The PDK used here is IHP SG13G2 with a modified .lib file: the timing, capacitance and power values were changed, while the .lef, .gds and wire RC files are unchanged. All results below are for the modified .lib, and differ from what the original PDK gives.

==> src/rtl/dphy_lprx.sv <==
// D-PHY data-lane LP receiver: line-state monitor, SoT entry and HS timing.
// Optional LP-10 escape-entry detection: define DPHY_LPRX_ESC_DETECT_EN.
module dphy_lprx #(
  parameter int unsigned LPX_MIN       = 4,
  parameter int unsigned TERM_EN_TIME  = 3,
  parameter int unsigned HSSETTLE_TIME = 10,
  parameter int unsigned STOP_FILTER   = 2
) (
  input  logic       LPRX_CLK,
  input  logic       RxRst_n,
  input  logic       LPRX_EN,
  input  logic       LP_Dp,
  input  logic       LP_Dn,
  output logic       RxStopState,
  output logic       HSRX_EN,
  output logic       RxActiveHS,
  output logic       ErrControl,
`ifdef DPHY_LPRX_ESC_DETECT_EN
  output logic       EscRequest,
`endif
  output logic [1:0] LP_State
);

  localparam logic [4:0] LC_LPX  = 5'(LPX_MIN);
  localparam logic [4:0] LC_TERM = 5'(TERM_EN_TIME);
  localparam logic [4:0] LC_HSS1 = 5'(HSSETTLE_TIME - 1);
  localparam logic [4:0] LC_STOP = 5'(STOP_FILTER);
  localparam logic [4:0] LC_SAT  = 5'd31;

  typedef enum logic [2:0] {
    RX_WAIT_STOP = 3'd0,
    RX_STOP      = 3'd1,
    RX_HS_RQST   = 3'd2,
    RX_HS_PRPR   = 3'd3,
    RX_HS_ACTIVE = 3'd4,
    RX_ESC_RQST  = 3'd5
  } rx_state_e;

  logic [1:0] r_sync1;
  logic [1:0] r_sync2;
  rx_state_e  r_state;
  rx_state_e  w_nxt;
  logic [4:0] r_cnt;
  logic [4:0] w_cnt_nxt;
  logic [4:0] r_stop_cnt;
  logic [4:0] w_stop_run;
  logic       w_stop_ok;
  logic       w_err;
  logic       r_stop;
  logic       r_hsrx;
  logic       r_act;
  logic       r_err;
`ifdef DPHY_LPRX_ESC_DETECT_EN
  logic       w_esc;
  logic       r_esc;
`endif

  // Two-flop synchronizer for the asynchronous comparator outputs
  always_ff @(posedge LPRX_CLK or negedge RxRst_n) begin
    if (!RxRst_n) begin
      r_sync1 <= 2'b00;
      r_sync2 <= 2'b00;
    end else begin
      r_sync1 <= {LP_Dp, LP_Dn};
      r_sync2 <= r_sync1;
    end
  end

  // Length of the current LP-11 run including this cycle
  always_comb begin
    w_stop_run = 5'd0;
    if (r_sync2 == 2'b11) begin
      w_stop_run = (r_stop_cnt == LC_SAT) ? LC_SAT
                                           : r_stop_cnt + 5'd1;
    end
    w_stop_ok = (w_stop_run >= LC_STOP);
  end

  // Next-state and error/escape decode from the synchronized line
  always_comb begin
    w_nxt = r_state;
    w_err = 1'b0;
`ifdef DPHY_LPRX_ESC_DETECT_EN
    w_esc = 1'b0;
`endif
    if (!LPRX_EN) begin
      w_nxt = RX_WAIT_STOP;
    end else begin
      unique case (r_state)
        RX_WAIT_STOP: begin
          if (w_stop_ok) w_nxt = RX_STOP;
        end
        RX_STOP: begin
          if (r_sync2 == 2'b01) begin
            w_nxt = RX_HS_RQST;
          end else if (r_sync2 == 2'b00) begin
            w_err = 1'b1;
            w_nxt = RX_WAIT_STOP;
          end
`ifdef DPHY_LPRX_ESC_DETECT_EN
          else if (r_sync2 == 2'b10) begin
            w_nxt = RX_ESC_RQST;
          end
`endif
        end
        RX_HS_RQST: begin
          if (r_sync2 == 2'b11) begin
            w_nxt = RX_STOP;
          end else if (r_sync2 == 2'b10) begin
            w_err = 1'b1;
            w_nxt = RX_WAIT_STOP;
          end else if (r_sync2 == 2'b00) begin
            if (r_cnt >= LC_LPX) begin
              w_nxt = RX_HS_PRPR;
            end else begin
              w_err = 1'b1;
              w_nxt = RX_WAIT_STOP;
            end
          end
        end
        RX_HS_PRPR: begin
          if (r_sync2 != 2'b00) begin
            w_err = 1'b1;
            w_nxt = RX_WAIT_STOP;
          end else if (r_cnt >= LC_HSS1) begin
            w_nxt = RX_HS_ACTIVE;
          end
        end
        RX_HS_ACTIVE: begin
          if (w_stop_ok) w_nxt = RX_STOP;
        end
`ifdef DPHY_LPRX_ESC_DETECT_EN
        RX_ESC_RQST: begin
          if (r_sync2 == 2'b11) begin
            w_nxt = RX_STOP;
          end else if (r_sync2 == 2'b01) begin
            w_err = 1'b1;
            w_nxt = RX_WAIT_STOP;
          end else if (r_sync2 == 2'b00) begin
            if (r_cnt >= LC_LPX) w_esc = 1'b1;
            else                 w_err = 1'b1;
            w_nxt = RX_WAIT_STOP;
          end
        end
`endif
        default: w_nxt = RX_WAIT_STOP;
      endcase
    end
  end

  // Dwell counter restarts on every state change and saturates
  always_comb begin
    w_cnt_nxt = 5'd0;
    if (w_nxt == r_state) begin
      w_cnt_nxt = (r_cnt == LC_SAT) ? LC_SAT : r_cnt + 5'd1;
    end
  end

  // State, counters and registered outputs, all derived from next state
  always_ff @(posedge LPRX_CLK or negedge RxRst_n) begin
    if (!RxRst_n) begin
      r_state    <= RX_WAIT_STOP;
      r_cnt      <= 5'd0;
      r_stop_cnt <= 5'd0;
      r_stop     <= 1'b0;
      r_hsrx     <= 1'b0;
      r_act      <= 1'b0;
      r_err      <= 1'b0;
`ifdef DPHY_LPRX_ESC_DETECT_EN
      r_esc      <= 1'b0;
`endif
    end else begin
      r_state    <= w_nxt;
      r_cnt      <= w_cnt_nxt;
      r_stop_cnt <= w_stop_run;
      r_stop     <= (w_nxt == RX_STOP);
      r_act      <= (w_nxt == RX_HS_ACTIVE);
      r_hsrx     <= (w_nxt == RX_HS_ACTIVE) ||
                    ((w_nxt == RX_HS_PRPR) && (w_cnt_nxt >= LC_TERM));
      r_err      <= w_err;
`ifdef DPHY_LPRX_ESC_DETECT_EN
      r_esc      <= w_esc;
`endif
    end
  end

  assign RxStopState = r_stop;
  assign HSRX_EN     = r_hsrx;
  assign RxActiveHS  = r_act;
  assign ErrControl  = r_err;
  assign LP_State    = r_sync2;
`ifdef DPHY_LPRX_ESC_DETECT_EN
  assign EscRequest  = r_esc;
`endif

endmodule

==> config.mk <==
export PLATFORM = ihp-sg13g2
export DESIGN_NAME = dphy_lprx
export DESIGN_NICKNAME = d
export VERILOG_FILES = /design/src/rtl/dphy_lprx.sv
export SDC_FILE = /design/constraint.sdc
export NUM_CORES = 1
export LEC_CHECK = 0
export BUFFER_PORTS_ARGS = -buffer_cell sg13g2_buf_4
export CORE_AREA = 24 24 87 90
export CTS_BUF_LIST = sg13g2_buf_8
export CTS_CLUSTER_DIAMETER = 30
export DETAILED_ROUTE_END_ITERATION = 12
export DIE_AREA = 0 0 111 114
export GPL_TIMING_DRIVEN = 0
export LIB_FILES = /design/modified/sg13g2_stdcell_typ_1p20V_25C.lib
export PLACE_DENSITY = 0.82
export RECOVER_POWER = 50
export SETUP_SLACK_MARGIN = 0.5
export SYNTH_ARGS = -nofsm -noshare
export SYNTH_HDL_FRONTEND = slang
export SYNTH_SLANG_ARGS = --single-unit
==> constraint.sdc <==
create_clock -name LPRX_CLK -period 1.5 [get_ports LPRX_CLK]
set_clock_uncertainty 0.05 [all_clocks]
set_input_delay 0.3 -clock LPRX_CLK [delete_from_list [all_inputs] [get_ports LPRX_CLK]]
set_output_delay 0.3 -clock LPRX_CLK [all_outputs]
set_load 0.02 [all_outputs]
==> ihp-sg13g2_excerpts/config.mk <==
# Some lines of ihp-sg13g2/config.mk
# A value set with ?= is a default, which the design's own settings replace.
export DONT_USE_CELLS += \
sg13g2_lgcp_1 \
sg13g2_sighold \
sg13g2_slgcp_1 \
sg13g2_dfrbp_2
export MIN_ROUTING_LAYER    ?= Metal2
export MAX_ROUTING_LAYER    ?= Metal5
==> ihp-sg13g2_excerpts/tech.lef <==
# Some lines of ihp-sg13g2/lef/sg13g2_tech.lef
LAYER Metal1
  TYPE ROUTING ;
  DIRECTION HORIZONTAL ;
  PITCH 0.42 ;
  WIDTH 0.16 ;
END Metal1
LAYER Metal2
  TYPE ROUTING ;
  DIRECTION VERTICAL ;
  PITCH 0.48 ;
  WIDTH 0.20 ;
END Metal2
LAYER Metal3
  TYPE ROUTING ;
  DIRECTION HORIZONTAL ;
  PITCH 0.42 ;
  WIDTH 0.20 ;
END Metal3
LAYER Metal4
  TYPE ROUTING ;
  DIRECTION VERTICAL ;
  PITCH 0.48 ;
  WIDTH 0.20 ;
END Metal4
LAYER Metal5
  TYPE ROUTING ;
  DIRECTION HORIZONTAL ;
  PITCH 0.42 ;
  WIDTH 0.20 ;
END Metal5
# Some lines of ihp-sg13g2/lef/sg13g2_stdcell.lef
SITE CoreSite
  CLASS CORE ;
  SIZE 0.48 BY 3.78 ;
END CoreSite
==> ihp-sg13g2_excerpts/setRC.tcl <==
# Some lines of ihp-sg13g2/setRC.tcl
# kohm/um and pF/um, for estimates until the routed wires are extracted.
set_layer_rc -layer Metal2 -resistance 2.53519E-03 -capacitance 1.69121E-04
set_layer_rc -layer Metal3 -resistance 1.54329E-03 -capacitance 1.82832E-04
set_layer_rc -layer Metal4 -resistance 6.31424E-04 -capacitance 1.66454E-04
set_layer_rc -layer Metal5 -resistance 6.84051E-04 -capacitance 8.57431E-05
set_wire_rc -signal -resistance 2.07259E-03 -capacitance 1.73072E-04
set_wire_rc -clock -resistance 2.48603E-03 -capacitance 1.44812E-04
==> ihp-sg13g2_excerpts/modified/cells.lib <==
/* modified .lib (not the original values) */
/* An excerpt, not the whole library; the values are the modified ones that the flow read. Cells:
   for some kinds of gate, the type with the most instances after synthesis of the first run. It
   also covers part of the worst setup path after layout of the first run. Some of that path's arcs
   have their delay table, with only the index points near the path's slews and loads. Of an arc's
   conditions, only those that set its delay on the path are kept. The other tables are samples, cut
   to their first index points. Everything else is left out. */
/* /design/modified/sg13g2_stdcell_typ_1p20V_25C.lib (modified) */
library (sg13g2_stdcell_typ_1p20V_25C) {
  delay_model : table_lookup;
  capacitive_load_unit (1,pf);
  leakage_power_unit : "1pW";
  time_unit : "1ns";
  voltage_unit : "1V";
  nom_voltage : 1.2;
  power_lut_template (POWER_7x7ds1) {
    variable_1 : input_transition_time;
    variable_2 : total_output_net_capacitance;
  }
  lu_table_template (TIMING_DELAY_7x7ds1) {
    variable_1 : input_net_transition;
    variable_2 : total_output_net_capacitance;
  }
  power_lut_template (passive_POWER_7x1ds1) {
    variable_1 : input_transition_time;
  }
  cell (sg13g2_a21oi_1) {
    area : 9.072;
    cell_leakage_power : 175.15;
    pin (Y) {
      direction : "output";
      function : "!((A1*A2)+B1)";
      max_capacitance : 0.3;
    }
    pin (A1) {
      direction : "input";
      capacitance : 0.0039181;
      rise_capacitance : 0.0038817;
      fall_capacitance : 0.0039545;
    }
    pin (A2) {
      direction : "input";
      capacitance : 0.00396434;
      rise_capacitance : 0.00402457;
      fall_capacitance : 0.00390411;
    }
    pin (B1) {
      direction : "input";
      capacitance : 0.00374178;
      rise_capacitance : 0.00383344;
      fall_capacitance : 0.00365013;
    }
  }
  cell (sg13g2_a221oi_1) {
    area : 14.5152;
    pin (Y) {
      direction : "output";
      function : "!((A1*A2)+(B1*B2)+C1)";
      max_capacitance : 0.3;
      timing () {
        related_pin : "B1";
        timing_sense : negative_unate;
        timing_type : combinational;
        when : "(A1 * !A2 * B2 * !C1)";
        cell_fall (TIMING_DELAY_7x7ds1) {
          index_1 ("0.0186, 0.0966");
          index_2 ("0.001, 0.0234");
          values ( \
            "0.0644352, 0.198166", \
            "0.108902, 0.257842" \
          );
        }
      }
    }
    pin (A1) {
      direction : "input";
      capacitance : 0.00385652;
      rise_capacitance : 0.00382362;
      fall_capacitance : 0.0038894;
    }
    pin (A2) {
      direction : "input";
      capacitance : 0.00390321;
      rise_capacitance : 0.00396599;
      fall_capacitance : 0.00384045;
    }
    pin (B1) {
      direction : "input";
      capacitance : 0.00380189;
      rise_capacitance : 0.00379107;
      fall_capacitance : 0.00381271;
    }
    pin (B2) {
      direction : "input";
      capacitance : 0.00392677;
      rise_capacitance : 0.00401082;
      fall_capacitance : 0.00384272;
    }
    pin (C1) {
      direction : "input";
      capacitance : 0.00371267;
      rise_capacitance : 0.00381338;
      fall_capacitance : 0.00361196;
    }
  }
  cell (sg13g2_and2_1) {
    area : 9.072;
    cell_leakage_power : 152.747;
    pin (X) {
      direction : "output";
      function : "(A*B)";
      max_capacitance : 0.3;
      timing () {
        related_pin : "A";
        timing_sense : positive_unate;
        timing_type : combinational;
        cell_rise (TIMING_DELAY_7x7ds1) {
          index_1 ("0.0186, 0.0966");
          index_2 ("0.001, 0.0234");
          values ( \
            "0.0649715, 0.13238", \
            "0.0965175, 0.16488" \
          );
        }
      }
    }
    pin (A) {
      direction : "input";
      capacitance : 0.00256799;
      rise_capacitance : 0.00256981;
      fall_capacitance : 0.00256615;
    }
    pin (B) {
      direction : "input";
      capacitance : 0.00256148;
      rise_capacitance : 0.00261539;
      fall_capacitance : 0.00250757;
    }
  }
  cell (sg13g2_buf_2) {
    area : 9.072;
    cell_leakage_power : 299.549;
    pin (X) {
      direction : "output";
      function : "A";
      max_capacitance : 0.6;
      timing () {
        related_pin : "A";
        timing_sense : positive_unate;
        timing_type : combinational;
        cell_fall (TIMING_DELAY_7x7ds1) {
          index_1 ("0.0966, 0.174");
          index_2 ("0.001, 0.0468");
          values ( \
            "0.0837027, 0.137728", \
            "0.104217, 0.15988" \
          );
        }
      }
    }
    pin (A) {
      direction : "input";
      capacitance : 0.00358839;
      rise_capacitance : 0.00364831;
      fall_capacitance : 0.00352846;
    }
  }
  cell (sg13g2_dfrbpq_1) {
    area : 48.9888;
    cell_leakage_power : 862.772;
    pin (Q) {
      direction : "output";
      function : "IQ";
      max_capacitance : 0.3;
    }
    pin (CLK) {
      direction : "input";
      capacitance : 0.00326822;
      rise_capacitance : 0.00350383;
      fall_capacitance : 0.00299334;
      internal_power () {
        rise_power (passive_POWER_7x1ds1) {
          index_1 ("0.0186, 0.0966, 0.174");
          values ( \
            "0.00883744, 0.0085284, 0.00854952" \
          );
        }
      }
    }
    pin (D) {
      direction : "input";
      capacitance : 0.00167515;
      rise_capacitance : 0.00166325;
      fall_capacitance : 0.00168707;
    }
    pin (RESET_B) {
      direction : "input";
      capacitance : 0.00600226;
      rise_capacitance : 0.00601398;
      fall_capacitance : 0.00599249;
    }
    ff (IQ,IQN) {
      clear : "RESET_B'";
      clocked_on : "CLK";
      next_state : "D";
    }
  }
  cell (sg13g2_dfrbpq_2) {
    area : 50.8032;
    pin (Q) {
      direction : "output";
      function : "IQ";
      max_capacitance : 0.6;
      timing () {
        related_pin : "CLK";
        timing_sense : non_unate;
        timing_type : rising_edge;
        cell_fall (TIMING_DELAY_7x7ds1) {
          index_1 ("0.0186, 0.0966, 0.174");
          index_2 ("0.001, 0.0468");
          values ( \
            "0.168464, 0.231461", \
            "0.206417, 0.269341", \
            "0.231985, 0.294904" \
          );
        }
      }
    }
    pin (CLK) {
      direction : "input";
      capacitance : 0.00327929;
      rise_capacitance : 0.0035153;
      fall_capacitance : 0.00300394;
    }
    pin (D) {
      direction : "input";
      capacitance : 0.00167947;
      rise_capacitance : 0.00166773;
      fall_capacitance : 0.00169122;
    }
    pin (RESET_B) {
      direction : "input";
      capacitance : 0.00605425;
      rise_capacitance : 0.00606647;
      fall_capacitance : 0.00604407;
    }
    ff (IQ,IQN) {
      clear : "RESET_B'";
      clocked_on : "CLK";
      next_state : "D";
    }
  }
  cell (sg13g2_inv_1) {
    area : 5.4432;
    cell_leakage_power : 67.4134;
    pin (Y) {
      direction : "output";
      function : "!(A)";
      max_capacitance : 0.3;
      timing () {
        related_pin : "A";
        timing_sense : negative_unate;
        timing_type : combinational;
        cell_rise (TIMING_DELAY_7x7ds1) {
          index_1 ("0.0186, 0.0966, 0.174");
          index_2 ("0.001, 0.0234, 0.039");
          values ( \
            "0.0296132, 0.122252, 0.184517", \
            "0.0573601, 0.183426, 0.248172", \
            "0.0712214, 0.231883, 0.304181" \
          );
        }
      }
    }
    pin (A) {
      direction : "input";
      capacitance : 0.00321154;
      rise_capacitance : 0.0032695;
      fall_capacitance : 0.0031536;
    }
  }
  cell (sg13g2_nand3_1) {
    area : 9.072;
    cell_leakage_power : 92.4159;
    pin (Y) {
      direction : "output";
      function : "!(A*B*C)";
      max_capacitance : 0.3;
      timing () {
        related_pin : "A";
        timing_sense : negative_unate;
        timing_type : combinational;
        cell_rise (TIMING_DELAY_7x7ds1) {
          index_1 ("0.0186, 0.0966");
          index_2 ("0.001, 0.0234");
          values ( \
            "0.0240815, 0.084024", \
            "0.0463365, 0.124426" \
          );
        }
      }
    }
    pin (A) {
      direction : "input";
      capacitance : 0.00325414;
      rise_capacitance : 0.00329479;
      fall_capacitance : 0.00321349;
    }
    pin (B) {
      direction : "input";
      capacitance : 0.00340072;
      rise_capacitance : 0.00351985;
      fall_capacitance : 0.0032816;
    }
    pin (C) {
      direction : "input";
      capacitance : 0.00336646;
      rise_capacitance : 0.00350328;
      fall_capacitance : 0.00322964;
    }
  }
  cell (sg13g2_nor2_1) {
    area : 7.2576;
    cell_leakage_power : 92.0451;
    pin (Y) {
      direction : "output";
      function : "!(A+B)";
      max_capacitance : 0.3;
      internal_power () {
        related_pin : "B";
        rise_power (POWER_7x7ds1) {
          index_1 ("0.0186, 0.0966");
          index_2 ("0.001, 0.0234, 0.039");
          values ( \
            "0.00141704, 0.00168208, 0.00168367", \
            "0.00136412, 0.0015214, 0.00154393" \
          );
        }
      }
    }
    pin (A) {
      direction : "input";
      capacitance : 0.00374004;
      rise_capacitance : 0.00370498;
      fall_capacitance : 0.00377509;
    }
    pin (B) {
      direction : "input";
      capacitance : 0.00359044;
      rise_capacitance : 0.00368111;
      fall_capacitance : 0.00349977;
    }
  }
  cell (sg13g2_nor4_2) {
    area : 21.7728;
    pin (Y) {
      direction : "output";
      function : "!(A+B+C+D)";
      max_capacitance : 0.6;
      timing () {
        related_pin : "A";
        timing_sense : negative_unate;
        timing_type : combinational;
        cell_rise (TIMING_DELAY_7x7ds1) {
          index_1 ("0.0186, 0.0966");
          index_2 ("0.001, 0.0468");
          values ( \
            "0.155686, 0.54056", \
            "0.191324, 0.576968" \
          );
        }
      }
    }
    pin (A) {
      direction : "input";
      capacitance : 0.00708342;
      rise_capacitance : 0.00700159;
      fall_capacitance : 0.00716524;
    }
    pin (B) {
      direction : "input";
      capacitance : 0.00703211;
      rise_capacitance : 0.00701077;
      fall_capacitance : 0.00705344;
    }
    pin (C) {
      direction : "input";
      capacitance : 0.00697663;
      rise_capacitance : 0.00701118;
      fall_capacitance : 0.00694208;
    }
    pin (D) {
      direction : "input";
      capacitance : 0.00680678;
      rise_capacitance : 0.00703398;
      fall_capacitance : 0.00657959;
    }
  }
  cell (sg13g2_o21ai_1) {
    area : 9.072;
    cell_leakage_power : 250.747;
    pin (Y) {
      direction : "output";
      function : "!((A1+A2)*B1)";
      max_capacitance : 0.3;
      timing () {
        related_pin : "A1";
        timing_sense : negative_unate;
        timing_type : combinational;
        cell_rise (TIMING_DELAY_7x7ds1) {
          index_1 ("0.0186, 0.0966, 0.174");
          index_2 ("0.001, 0.0234");
          values ( \
            "0.0795414, 0.266116", \
            "0.113464, 0.304678", \
            "0.135522, 0.33768" \
          );
        }
      }
      internal_power () {
        related_pin : "B1";
        rise_power (POWER_7x7ds1) {
          index_1 ("0.0186, 0.0966");
          index_2 ("0.001, 0.0234, 0.039");
          values ( \
            "0.00115651, 0.00150723, 0.00150202", \
            "0.00105178, 0.00134604, 0.00137266" \
          );
        }
      }
    }
    pin (A1) {
      direction : "input";
      capacitance : 0.00340527;
      rise_capacitance : 0.00349882;
      fall_capacitance : 0.00331171;
    }
    pin (A2) {
      direction : "input";
      capacitance : 0.00337401;
      rise_capacitance : 0.00356282;
      fall_capacitance : 0.0031852;
    }
    pin (B1) {
      direction : "input";
      capacitance : 0.00324173;
      rise_capacitance : 0.00333262;
      fall_capacitance : 0.00315084;
    }
  }
  cell (sg13g2_or2_1) {
    area : 9.072;
    cell_leakage_power : 134.427;
    pin (X) {
      direction : "output";
      function : "(A+B)";
      max_capacitance : 0.3;
      timing () {
        related_pin : "A";
        timing_sense : positive_unate;
        timing_type : combinational;
        cell_rise (TIMING_DELAY_7x7ds1) {
          index_1 ("0.0966, 0.174, 0.3294");
          index_2 ("0.001, 0.0234");
          values ( \
            "0.0869833, 0.148826", \
            "0.109272, 0.171924", \
            "0.141535, 0.205949" \
          );
        }
      }
    }
    pin (A) {
      direction : "input";
      capacitance : 0.00333281;
      rise_capacitance : 0.00332006;
      fall_capacitance : 0.00334556;
    }
    pin (B) {
      direction : "input";
      capacitance : 0.00310111;
      rise_capacitance : 0.0031711;
      fall_capacitance : 0.00303111;
    }
  }
}
Results with the modified .lib:
### After elaboration in Yosys (flattened, before gate mapping)

Index checks and enable logic that the tools add are counted.

* register bits: 21
* input port bits: 5
* output and inout port bits: 6
* logic and storage cells: 58

* add/subtract/negate cells: 2
* $lt $le $gt $ge: 4
* equality and inequality tests: 13
* muxes and demuxes: 24
* reductions and logical operators: 6

Operators by type and width (count)
* $mux 3: 9
* $mux 5: 4
* $pmux 3 s4: 1
* $add 5x1->5 const B: 2
* $eq 5x5->1 const B: 2
* $ge 5x2->1 const B: 2
* $eq 3x2->1 const B: 3
* $mux 1: 8
* $eq 3x1->1 const B: 2
* $eq 3x3->1 const B: 2
* $ge 5x3->1 const B: 1
* $ge 5x4->1 const B: 1
* $eq 2x2->1 const B: 2
* $eq 3x3->1: 1
* $logic_not 3->1: 1
* $pmux 1 s3: 1
* $eq 2x1->1 const B: 1
* $logic_not 2->1: 1
* $mux 2: 1
* $reduce_bool 2->1: 1
* $reduce_or 2->1: 1
* $logic_and 1x1->1: 1
* $logic_or 1x1->1: 1

### Longest topological paths before layout

Gate-level depths: netlist of the first run.

* depth in word-level cells: 12
* gate-level depth with buffers: 6
* mapped depth without buffers: 5

### Worst setup path after synthesis of the first run

Ideal clock, no wire load.

* path type: register to register
* from: reg r_sync2[0], in the netlist LP_State[0]
* to: reg r_cnt[2]
* setup time: 0.157 ns
* arrival: 1.351 ns
* data required time: 1.293 ns
* setup slack: -0.058 ns
* cell stages (with the launch flop): 6
* path buffers: 0
* period minus slack after synthesis: 1.558 ns
* cell sequence: dfrbpq_1 -> nand2_2 -> o21ai_1 -> o21ai_1 -> a221oi_1 -> nor4_1

* word-level cells in the longest chain between the ends: 8
* elaborated cells between the ends (all ways): 18
* classes of those cells: order compare: 1; eq/ne: 4; mux: 11; reduce/logical: 2

RTL lines
* start: declaration: line 40 `logic [1:0] r_sync2;`
* start signal: assignment: line 65 `r_sync2 <= r_sync1;`
* $eq 2x2->1 or $logic_not 2->1 (tied branches)
* $mux 5 or $mux 3 (tied branches): line 72, 112
* $ge 5x2->1 or $mux 3 (tied branches): line 76, 109
* $mux 3 (on tied branches): line 91, 130, 107
* $pmux 3 s4 (*): line 89 `unique case (r_state)`
* $mux 3 (*): line 86 `if (!LPRX_EN) begin`
* $eq 3x3->1 (*): line 154 `if (w_nxt == r_state) begin`
* $mux 5 (*): line 154
* net w_cnt_nxt[2]: line 44 `logic [4:0] w_cnt_nxt;`
* end signal: assignment: line 174 `r_cnt <= w_cnt_nxt;`
* end: declaration: line 43 `logic [4:0] r_cnt;`

Mark *: on every way through the listed nets, which the timed path passes. The rest lies on a longest branch.

### Worst setup path after layout of the first run

* from: reg r_cnt[4]
* to: reg r_cnt[1]

* word-level cells in the longest chain between the ends: 9
* elaborated cells between the ends (all ways): 14
* classes of those cells: order compare: 2; eq/ne: 2; mux: 10

RTL lines
* $ge 5x3->1: line 113 `if (r_cnt >= LC_LPX) begin`
* $mux 2: line 113
* $mux 3: line 112 `end else if (r_sync2 == 2'b00) begin`
* $mux 3: line 109 `end else if (r_sync2 == 2'b10) begin`
* $mux 3: line 107 `if (r_sync2 == 2'b11) begin`
* $pmux 3 s4: line 89
* $mux 3: line 86
* $eq 3x3->1: line 154
* $mux 5 (*): line 154
* net w_cnt_nxt[1]: line 44

Marked as above.

### Cells and area after synthesis of the first run, for the excerpt's cell types

Cells by type
* dfrbpq_1: count 20, area 979.8 µm²
* nor2_1: count 13, area 94.3 µm²
* o21ai_1: count 11, area 99.8 µm²
* a21oi_1: count 9, area 81.6 µm²
* nand3_1: count 7, area 63.5 µm²
* and2_1: count 6, area 54.4 µm²
* inv_1: count 5, area 27.2 µm²
* a221oi_1: count 4, area 58.1 µm²
* or2_1: count 4, area 36.3 µm²
* nor4_2: count 1, area 21.8 µm²
* buf_2: count 1, area 9.1 µm²
* other types (16): count 39, area 417.3 µm²
* total: count 120, area 1943.2 µm²

### Worst setup path after layout of the first run, arc by arc

With extracted wires. A load is pins plus wire; the timer also models wire resistance, so a delay can differ from the table's value at that load.

* path type: register to register
* clock arrival at the launching flip-flop: 0.1235 ns

Arcs
* dfrbpq_2: timing arc CLK -> Q, edge in and out rise -> fall, wire delay to the input 0.0000 ns, input transition 0.0217 ns, fanout 2, output load 0.0132 pF, cell delay 0.1867 ns
* nor4_2: timing arc A -> Y, edge in and out fall -> rise, wire delay to the input 0.0001 ns, input transition 0.0337 ns, fanout 2, output load 0.0161 pF, cell delay 0.2891 ns
* or2_1: timing arc A -> X, edge in and out rise -> rise, wire delay to the input 0.0002 ns, input transition 0.2654 ns, fanout 2, output load 0.0101 pF, cell delay 0.1541 ns
* buf_1: timing arc A -> X, edge in and out rise -> rise, wire delay to the input 0.0001 ns, input transition 0.0516 ns, fanout 1, output load 0.0086 pF, cell delay 0.0740 ns
* a221oi_1: timing arc B1 -> Y, edge in and out rise -> fall, wire delay to the input 0.0001 ns, input transition 0.0382 ns, fanout 1, output load 0.0045 pF, cell delay 0.0971 ns
* a21o_2: timing arc B1 -> X, edge in and out fall -> fall, wire delay to the input 0.0000 ns, input transition 0.1426 ns, fanout 5, output load 0.0329 pF, cell delay 0.3115 ns
* buf_2: timing arc A -> X, edge in and out fall -> fall, wire delay to the input 0.0004 ns, input transition 0.1089 ns, fanout 1, output load 0.0110 pF, cell delay 0.0987 ns
* nor3_2: timing arc A -> Y, edge in and out fall -> rise, wire delay to the input 0.0002 ns, input transition 0.0274 ns, fanout 1, output load 0.0035 pF, cell delay 0.1173 ns

* arrival: 1.4532 ns
* data required time: 1.4398 ns
* setup slack: -0.0134 ns

Results with the modified .lib:
==> run_results.csv, run 1 <==
group,metric,value,unit
outcome,status,"finished with violations",
outcome,violations,"negative setup slack",
yosys,yosysTopAreaCell,"dfrbpq_1",
cts,cts.clk_slew.worst_paths,0.03,ns
place,place.gp.congestion,0.4948,
worst_hold_path,hold_depth,0,
cts,clock_latency,0.13,ns
setup_path,crit_fanout,5,
cts,hold_buffers,0,
setup_path,crit_chain,"nor4_2 > or2_1 > buf_1 > a221oi_1 > a21o_2 > buf_2 > nor3_2",
drt,drt-total-wl,4568,um
finish,final_common_cell,"buf_1",
drt,drt-metal2-wl,2193,um
setup_path,r2r_slack,-0.01,ns
yosys,ys_seq_elements,20,
finish,nets,188,
drt,wl_metal4,563,um
worst_hold_path,hold_path.class,"register to register",
finish,area_growth_syn_to_layout,42.30,%
grt,grt_pass1_wl,7027,um
setup_path,reg2reg_from,"r_cnt[4]",
timing,maxSlewViolCount,0,
drt,vias_per_cell,6.694,
timing,drv_fanout,0,
die,die_h,114,um
setup_path,crit_required,1.44,ns
grt,grt_use_total,4.979,%
place,portBuffers,10,
timing,period_share,100.9,%
finish,layout_common_cells,"buf_1 (35), dfrbpq_2 (11), buf_2 (11), o21ai_1 (11)",
finish,diodes,0,
die,io_pins,11,
grt,grt_start_max_net_pins,9,
die,die_x,111,um
yosys,netlist.area_leader.share,50.42,%
worst_hold_path,min_from,"r_sync1[1]",
job,max-cap-violations,0,
timing,fin_crit,1.513,ns
drt,wl_per_cell,24.96,um
place,dpl.hpwl,2415,um
setup_path,slowest_delay,0.31,ns
power_and_ir_drop,irDropWorstVdd,5.201,mV
cts,cts-root-buf,"buf_8",
grt,grt_overflow,0,
finish,drive_above_1_share,32.24,%
timing,finalHoldViolCount,0,
power_and_ir_drop,powerDensity,536.0,mW/mm^2
finish,fillers,161,
grt,grt_antenna_before_repair,0,
finish,final_cells,183,
yosys,synth_area_leaders,"dfrbpq_1 (50%), o21ai_1 (5.1%), nor2_1 (4.9%)",
die,nWellTaps,0,
setup_path,slowest_stage,"a21o_2",
worst_hold_path,hold_end,"LP_State[1]",
yosys,ys_seq_area_share,50.42,%
setup_path,startpoint_type,"register",
yosys,syn_nets,125,
drt,ant_nets,0,
cts,cts_made_buffers,5,
cts,cts_buffer_depth,2,
place,place_area,0.002165,mm^2
place,dp_cells,138,
setup_path,cp-end-kind,"register",
drt,drc,0,
die,num_rows,16,
grt,grt_pass1_vias,1114,
drt,first_iter_violations,188,
cts,h-tree-depth,2,
setup_path,path_class,"register to register",
die,initial_core_util,51.10,%
yosys,avgSynthCellArea,16.19,um^2
drt,drt_first_pass_iters,4,
power_and_ir_drop,leakage,149.4,nW
yosys,synth_cells,120,
drt,vias,1225,
drt,wl_metal3,1812,um
setup_path,cp.arrival,1.45,ns
timing,setup_viol,2,
cts,cts.sinks,20,
cts,cts_tree,"built",
yosys,ys_types,27,
die,dieArea,0.01265,mm^2
timing,finalSetupTns,-0.02314,ns
setup_path,r2r-end,"r_cnt[1]",
setup_path,r2r_cells,7,
timing,tightest_slew,0.2841,ns
timing,postLayoutSetupSlackWorst,-0.01341,ns
yosys,yosys_warnings,1,
die,core_area,0.003803,mm^2
timing,maxSlewHeadroom,88.67,%
timing,rsz0062_at_grt,"true",
yosys,syn_area,0.001943,mm^2
power_and_ir_drop,total_power,0.001482,W
timing,fmax,660.8,MHz
finish,finish.instance_area,0.002765,mm^2
-- cells by family after synthesis --
kind of cell / after synthesis / share of synthesized area [%]
AO/OA/AOI/OAI: 29 / 15.69
buffers and inverters: 7 / 2.241
flip-flops: 20 / 50.42
AND/OR/NAND/NOR: 64 / 31.65
-- per-layer routing --
metal | GRT usage [%] | part of all wire [%] | vias up
Metal1 | - | - | 581
Metal4 | 0.4242 | 12 | 0
Metal3 | 6.934 | 40 | 97
Metal2 | 13.54 | 48 | 547
Metal5 | 0 | 0 | -
-- power breakdown --
part | total, W | switching (W) | internal, W
Sequential | 0.000720 | 0.0000483 | 0.000672
Clock | 0.000347 | 0.000163 | 0.000183
Combinational | 0.000415 | 0.000251 | 0.000164
-- synth_stat cells --
master	instances
buf_2	1
nor3_2	1
and2_1	6
nand2b_1	4
dfrbpq_1	20
and4_1	1
nor2b_1	1
nand3b_1	3
a21oi_1	9
nand2_1	3
nor2_1	13
and3_1	1
nor3_1	9
nor4_2	1
o21ai_1	11
buf_1	1
nand3_1	7
nor4_1	5
a21oi_2	1
or3_1	1
nand2_2	1
nand4_1	2
or4_1	1
or2_1	4
a221oi_1	4
inv_1	5
a21o_1	4
-- critical path: cells and delay by family, from the launching register on --
kind	cells	cell delay (ns)
AOI/OAI and AO/OA	2	0.41
buffers and inverters	2	0.17
DFF	1	0.19
and+or+nand+nor	3	0.56
-- worst max-delay path by stage --
stage / start / to / cells past startpoint
CTS: r_cnt[4] / r_cnt[2] / 5
global route: LP_State[1] / r_cnt[2] / 8
detailed placement: r_state[1] / r_cnt[2] / 5
global placement: LPRX_EN / r_cnt[2] / 6
finish: r_cnt[4] / r_cnt[1] / 7
floorplan: LP_State[1] / r_cnt[2] / 5
-- area by class of cell --
type                            count  area (um^2)  area share (%)
Buffer                              2        16.33          0.5906
Multi-Input combinational cell     93         1034           37.40
Inverter                            5        29.03           1.050
Timing Repair Buffer               56        557.0           20.14
Clock inverter                      2        10.89          0.3937
Sequential cell                    20        999.7           36.15
Clock buffer                        5        117.9           4.265
-- stage by stage --
step / util, % / hold slack [ns] / worst slack [ns]
final: 72.71 / 0.1432 / -0.01341
after global routing: 72.71 / 0.1491 / -0.09523
after CTS: 69.94 / 0.1445 / 0.04960
after detailed placement: 56.92 / 0.1386 / -0.2077
after global placement: 55.39 / 0.1370 / -0.1575
after floorplan: - / 0.1363 / 0.06206
-- registers in the layout (all words and copies together), names as in the netlist --
signal       count
HSRX_EN          1
RxStopState      1
r_state          2
r_sync1          2
ErrControl       1
RxActiveHS       1
r_stop_cnt       5
r_cnt            5
LP_State         2
-- timing repair --
item | in CTS | in global routing
setup buffers | 29 | 9
setup endpoints to repair | 11 | 11
resized for setup | 32 | 15
pin swaps | 18 | 13
No activity file was read; power rests on OpenSTA's default activity.
==> inputs of run 2 (changes only) <==
SETUP_SLACK_MARGIN = not set   (was 0.5)
Results with the modified .lib:
==> run 2 against run 1 <==
Effect of this change:
- the run still ends with negative setup slack unresolved
- non-clock buffer count decreased by 13
- routed wire length decreased by 5.6%
- die area unchanged
- clock power about the same
- cell count decreased by 6.6%
- combinational power decreased by 14%
- core utilization decreased by 2.6 points
- largest cell class unchanged
- highest routed layer is now Metal5
==> run_results.csv, run 2 (synthesized netlist as in run 1, its figures left out) <==
group,metric,value,unit
outcome,status,"finished with violations",
outcome,violations,"negative setup slack",
place,place.gp.congestion,0.4884,
die,io_pins,11,
cts,hold_buffers,0,
drt,drt_first_pass_iters,4,
timing,rsz0062_at_grt,"true",
drt,ant_nets,0,
timing,maxSlewHeadroom,90.02,%
setup_path,startpoint_type,"register",
drt,first_iter_violations,168,
setup_path,crit_fanout,5,
setup_path,timing.critical_path.mode_cell,"nor4_2",
cts,h-tree-depth,2,
place,dpl.hpwl,2479,um
setup_path,cp-end-kind,"register",
drt,drt-total-wl,4310,um
die,num_rows,16,
drt,vias_per_cell,6.450,
setup_path,slowest_stage,"a21o_2",
timing,maxSlewViolCount,0,
drt,vias,1103,
finish,nets,175,
setup_path,slowest_delay,0.35,ns
finish,diodes,0,
timing,finalSetupTns,-0.2070,ns
timing,postLayoutSetupSlackWorst,-0.05167,ns
setup_path,path_delay_family,"compound AO/OA/AOI/OAI gates",
grt,grt_pass1_vias,972,
cts,cts_tree,"built",
grt,grt_use_total,4.478,%
timing,fmax,644.5,MHz
die,core_area,0.003803,mm^2
timing,drv_fanout,0,
die,nWellTaps,0,
finish,post-route-util,70.09,%
finish,drive_above_1_share,29.82,%
finish,layout_common_cells,"buf_1 (27), dfrbpq_1 (12), nor2_1 (11), o21ai_1 (11), buf_8 (9)",
setup_path,critPathBufInv,1,
die,initial_core_util,51.10,%
grt,grt_start_max_net_pins,9,
grt,grt_antenna_before_repair,0,
cts,clock_latency,0.13,ns
setup_path,crit_chain,"inv_2 > nor4_2 > a221oi_1 > a21o_2 > nor4_2",
power_and_ir_drop,irDropWorstVdd,5.952,mV
setup_path,path_class,"register to register",
cts,cts-root-buf,"buf_8",
grt,grt_pass1_wl,6127,um
power_and_ir_drop,total_power,0.001439,W
setup_path,crit_required,1.43,ns
timing,fin_crit,1.552,ns
finish,fillers,169,
power_and_ir_drop,powerDensity,539.8,mW/mm^2
finish,area_growth_syn_to_layout,37.16,%
cts,cts_buffer_depth,2,
die,dieArea,0.01265,mm^2
job,max-cap-violations,0,
finish,biggestRegsByFlops,"r_cnt: 5 flops, r_stop_cnt: 5 flops",
drt,drc,0,
grt,grt_overflow,0,
die,die_x,111,um
drt,wl_per_cell,25.20,um
timing,period_share,103.4,%
timing,finalHoldViolCount,0,
place,portBuffers,10,
worst_hold_path,hold_path.class,"register to register",
cts,cts.sinks,20,
timing,setup_viol,5,
setup_path,cp.arrival,1.48,ns
die,die_h,114,um
timing,hold-worst-slack,0.1433,ns
cts,cts_made_buffers,5,
cts,cts.clk_slew.worst_paths,0.03,ns
timing,tightest_slew,0.2503,ns
finish,final_common_cell,"buf_1",
power_and_ir_drop,leakage,157.7,nW
==> run 2: power breakdown <==
part	switching (W)	internal, W
registers	0.0000653	0.000668
clock network	0.000163	0.000185
logic	0.000223	0.000134
total	0.000452	0.000987
==> run 2: worst paths after layout <==
kind / cells after the start / endpoint / start / slack (ns)
setup / recovery: 5 / r_cnt[2] / r_state[0] / -0.05
hold / removal: 0 / LP_State[0] / r_sync1[0] / 0.14
setup reg to reg: 5 / r_cnt[2] / r_state[0] / -0.05
hold reg to reg: 0 / LP_State[0] / r_sync1[0] / 0.14
max in group asynchronous: 3 / LP_State[1] / RxRst_n / 0.56
min in group asynchronous: 2 / r_stop_cnt[3] / RxRst_n / 0.56
==> run 2: layout make-up <==
type	count	area (um^2)	area share (%)
inverter	5	29.03	1.089
buffer	2	30.84	1.157
sequential	20	994.3	37.30
multi-input combinational	93	1041	39.07
clock buffer	5	117.9	4.425
timing repair buffer	43	435.5	16.34
clock inverter	3	16.33	0.6127
==> run 2: layer usage <==
| metal | share of wire (%) | track usage, % | wire [um] |
|---|---|---|---|
| Metal5 | 0.16 | 0 | 7 |
| Metal4 | 6.4 | 0.1157 | 274 |
| Metal3 | 39 | 6.422 | 1661 |
| Metal2 | 55 | 12.19 | 2367 |
==> run 2: through the flow <==
stage,instances,cell area [um^2],setup WS (ns)
3_3_place_gp,130,2092,-0.1772
4_1_cts,153,2397,0.001783
3_5_place_dp,138,2150,-0.3103
5_1_grt,171,2665,-0.1342
2_1_floorplan,120,1947,0.03439
6_report,171,2665,-0.05167
==> run 2: what timing repair did <==
item                       CTS  global route
pin swaps                    6            21
setup buffers                7            18
gates resized for setup     10            29
setup endpoints to repair    5             8
cloned                       0             0
==> inputs of run 3 (changes only) <==
CTS_BUF_LIST = not set   (was sg13g2_buf_8)
Results with the modified .lib:
==> run 3 against run 2 <==
Effect of this change:
- the run still ends with negative setup slack unresolved
- clock power fell by 43%
- sequential share of layout area rose by 0.97 points
- count of clock-buffer cells in the layout rose by 3
- non-clock buffer count fell by 1
- total power fell by 9.5%
- critical endpoint unchanged
- largest power group unchanged
==> run_results.csv, run 3 (synthesized netlist as in run 1, its figures left out) <==
group,metric,value,unit
setup_path,crit_chain,"inv_2 > nor4_2 > a221oi_1 > a21o_2 > nor4_2",
cts,clock_latency,0.18,ns
die,initial_core_util,51.10,%
setup_path,slowest_delay,0.32,ns
timing,fmax,628.1,MHz
drt,drt_first_pass_iters,4,
timing,finalHoldViolCount,0,
finish,area_growth_syn_to_layout,34.17,%
cts,cts-root-buf,"buf_2",
timing,period_share,106.1,%
finish,diodes,0,
drt,ant_nets,0,
finish,drive_above_1_share,32.35,%
finish,post-route-util,68.56,%
place,place.gp.congestion,0.4884,
grt,grt_pass1_vias,995,
drt,wl_per_cell,25.48,um
setup_path,startpoint_type,"register",
drt,drt-total-wl,4332,um
timing,tightest_slew,0.3161,ns
timing,maxSlewViolCount,0,
timing,setup_viol,5,
outcome,status,"finished with violations",
power_and_ir_drop,total_power,0.001302,W
place,dpl.hpwl,2479,um
finish,nets,174,
finish,final_common_cell,"buf_1",
timing,drv_fanout,0,
power_and_ir_drop,powerDensity,499.5,mW/mm^2
finish,biggestRegsByFlops,"r_cnt: 5 flops, r_stop_cnt: 5 flops",
die,io_pins,11,
setup_path,crit_fanout,5,
worst_hold_path,hold_path.class,"register to register",
die,nWellTaps,0,
drt,vias_per_cell,6.624,
grt,grt_start_max_net_pins,9,
finish,layout_common_cells,"buf_1 (23), nor2_1 (12), o21ai_1 (11), buf_2 (11), buf_4 (11)",
die,num_rows,16,
power_and_ir_drop,leakage,161.4,nW
power_and_ir_drop,irDropWorstVdd,6.526,mV
timing,finalSetupTns,-0.3499,ns
setup_path,crit_required,1.49,ns
cts,cts_made_buffers,5,
setup_path,timing.critical_path.mode_cell,"nor4_2",
job,max-cap-violations,0,
cts,h-tree-depth,2,
grt,grt_pass1_wl,6213,um
die,core_area,0.003803,mm^2
die,die_x,111,um
cts,cts_tree,"built",
drt,vias,1126,
cts,cts_buffer_depth,2,
outcome,violations,"negative setup slack",
drt,drc,0,
setup_path,slowest_stage,"a21o_2",
drt,first_iter_violations,135,
finish,fillers,175,
timing,rsz0062_at_grt,"true",
grt,grt_antenna_before_repair,0,
timing,postLayoutSetupSlackWorst,-0.09215,ns
die,dieArea,0.01265,mm^2
place,portBuffers,10,
cts,cts.clk_slew.worst_paths,0.06,ns
cts,cts.sinks,20,
setup_path,cp.arrival,1.59,ns
die,die_h,114,um
timing,maxSlewHeadroom,87.39,%
grt,grt_use_total,4.495,%
timing,fin_crit,1.592,ns
setup_path,path_class,"register to register",
grt,grt_overflow,0,
setup_path,cp-end-kind,"register",
run 3: cell count changes in the layout (fill, tap and decap cells not counted):
cell / before / now
buf_1: 27 / 23
buf_2: 5 / 11
buf_4: 6 / 11
buf_8: 9 / 4
dfrbpq_1: 12 / 10
dfrbpq_2: 8 / 10
inv_1: 7 / 4
nor2_1: 11 / 12
nor2_2: 2 / 1
nor3_1: 2 / 5
nor3_2: 8 / 5
run 3: per-stage QoR:
| step | setup WS, ns | hold WS (ns) | instances | instance area (um^2) |
|---|---|---|---|---|
| after floorplan | 0.03439 | 0.1363 | 120 | 1947 |
| after detailed placement | -0.3103 | 0.1369 | 138 | 2150 |
| after global placement | -0.1772 | 0.1370 | 130 | 2092 |
| final | -0.09215 | 0.1511 | 170 | 2607 |
| after CTS | 0.01707 | 0.1483 | 157 | 2384 |
| after global routing | -0.1167 | 0.1548 | 170 | 2607 |
run 3: what timing repair did:
action,in CTS,in global routing
pin swaps,7,7
cloned,0,0
endpoints found under the setup margin,5,8
resized for setup,16,22
setup buffers,11,13
hold buffers,0,0
run 3: cell type report:
class	instances	area [um^2]	area share, %
inverters	5	29.03	1.113
plain buffers	2	30.84	1.183
clock buffers	8	67.13	2.575
multi-input cells	93	1016	38.97
repair buffers	42	466.3	17.88
flip-flops and latches	20	997.9	38.27
run 3: per-layer routing:
metal,global-route usage [%],routed length [um]
Metal4,0.3471,381
Metal2,12.38,2319
Metal5,0,0
Metal3,6.167,1632
run 3: worst max-delay path, delay by kind of cell, from the launching register on:
family          cells  cell delay, ns
flops               1            0.24
compound gates      2            0.55
simple gates        2            0.49
buf+inv             1            0.12
run 3: final timing paths:
kind,from,end,slack (ns),cells past startpoint
min reg2reg,r_sync1[0],LP_State[0],0.15,0
min,r_sync1[0],LP_State[0],0.15,0
max reg2reg,r_state[0],r_cnt[2],-0.09,5
max in group asynchronous,RxRst_n,RxStopState,0.62,3
min in group asynchronous,RxRst_n,r_stop_cnt[4],0.50,2
max,r_state[0],r_cnt[2],-0.09,5
run 3: report_power, final:
part           total (W)  internal, W  switching (W)
logic           0.000389     0.000148       0.000241
clock network   0.000199    0.0000650       0.000134
registers       0.000714     0.000666      0.0000480
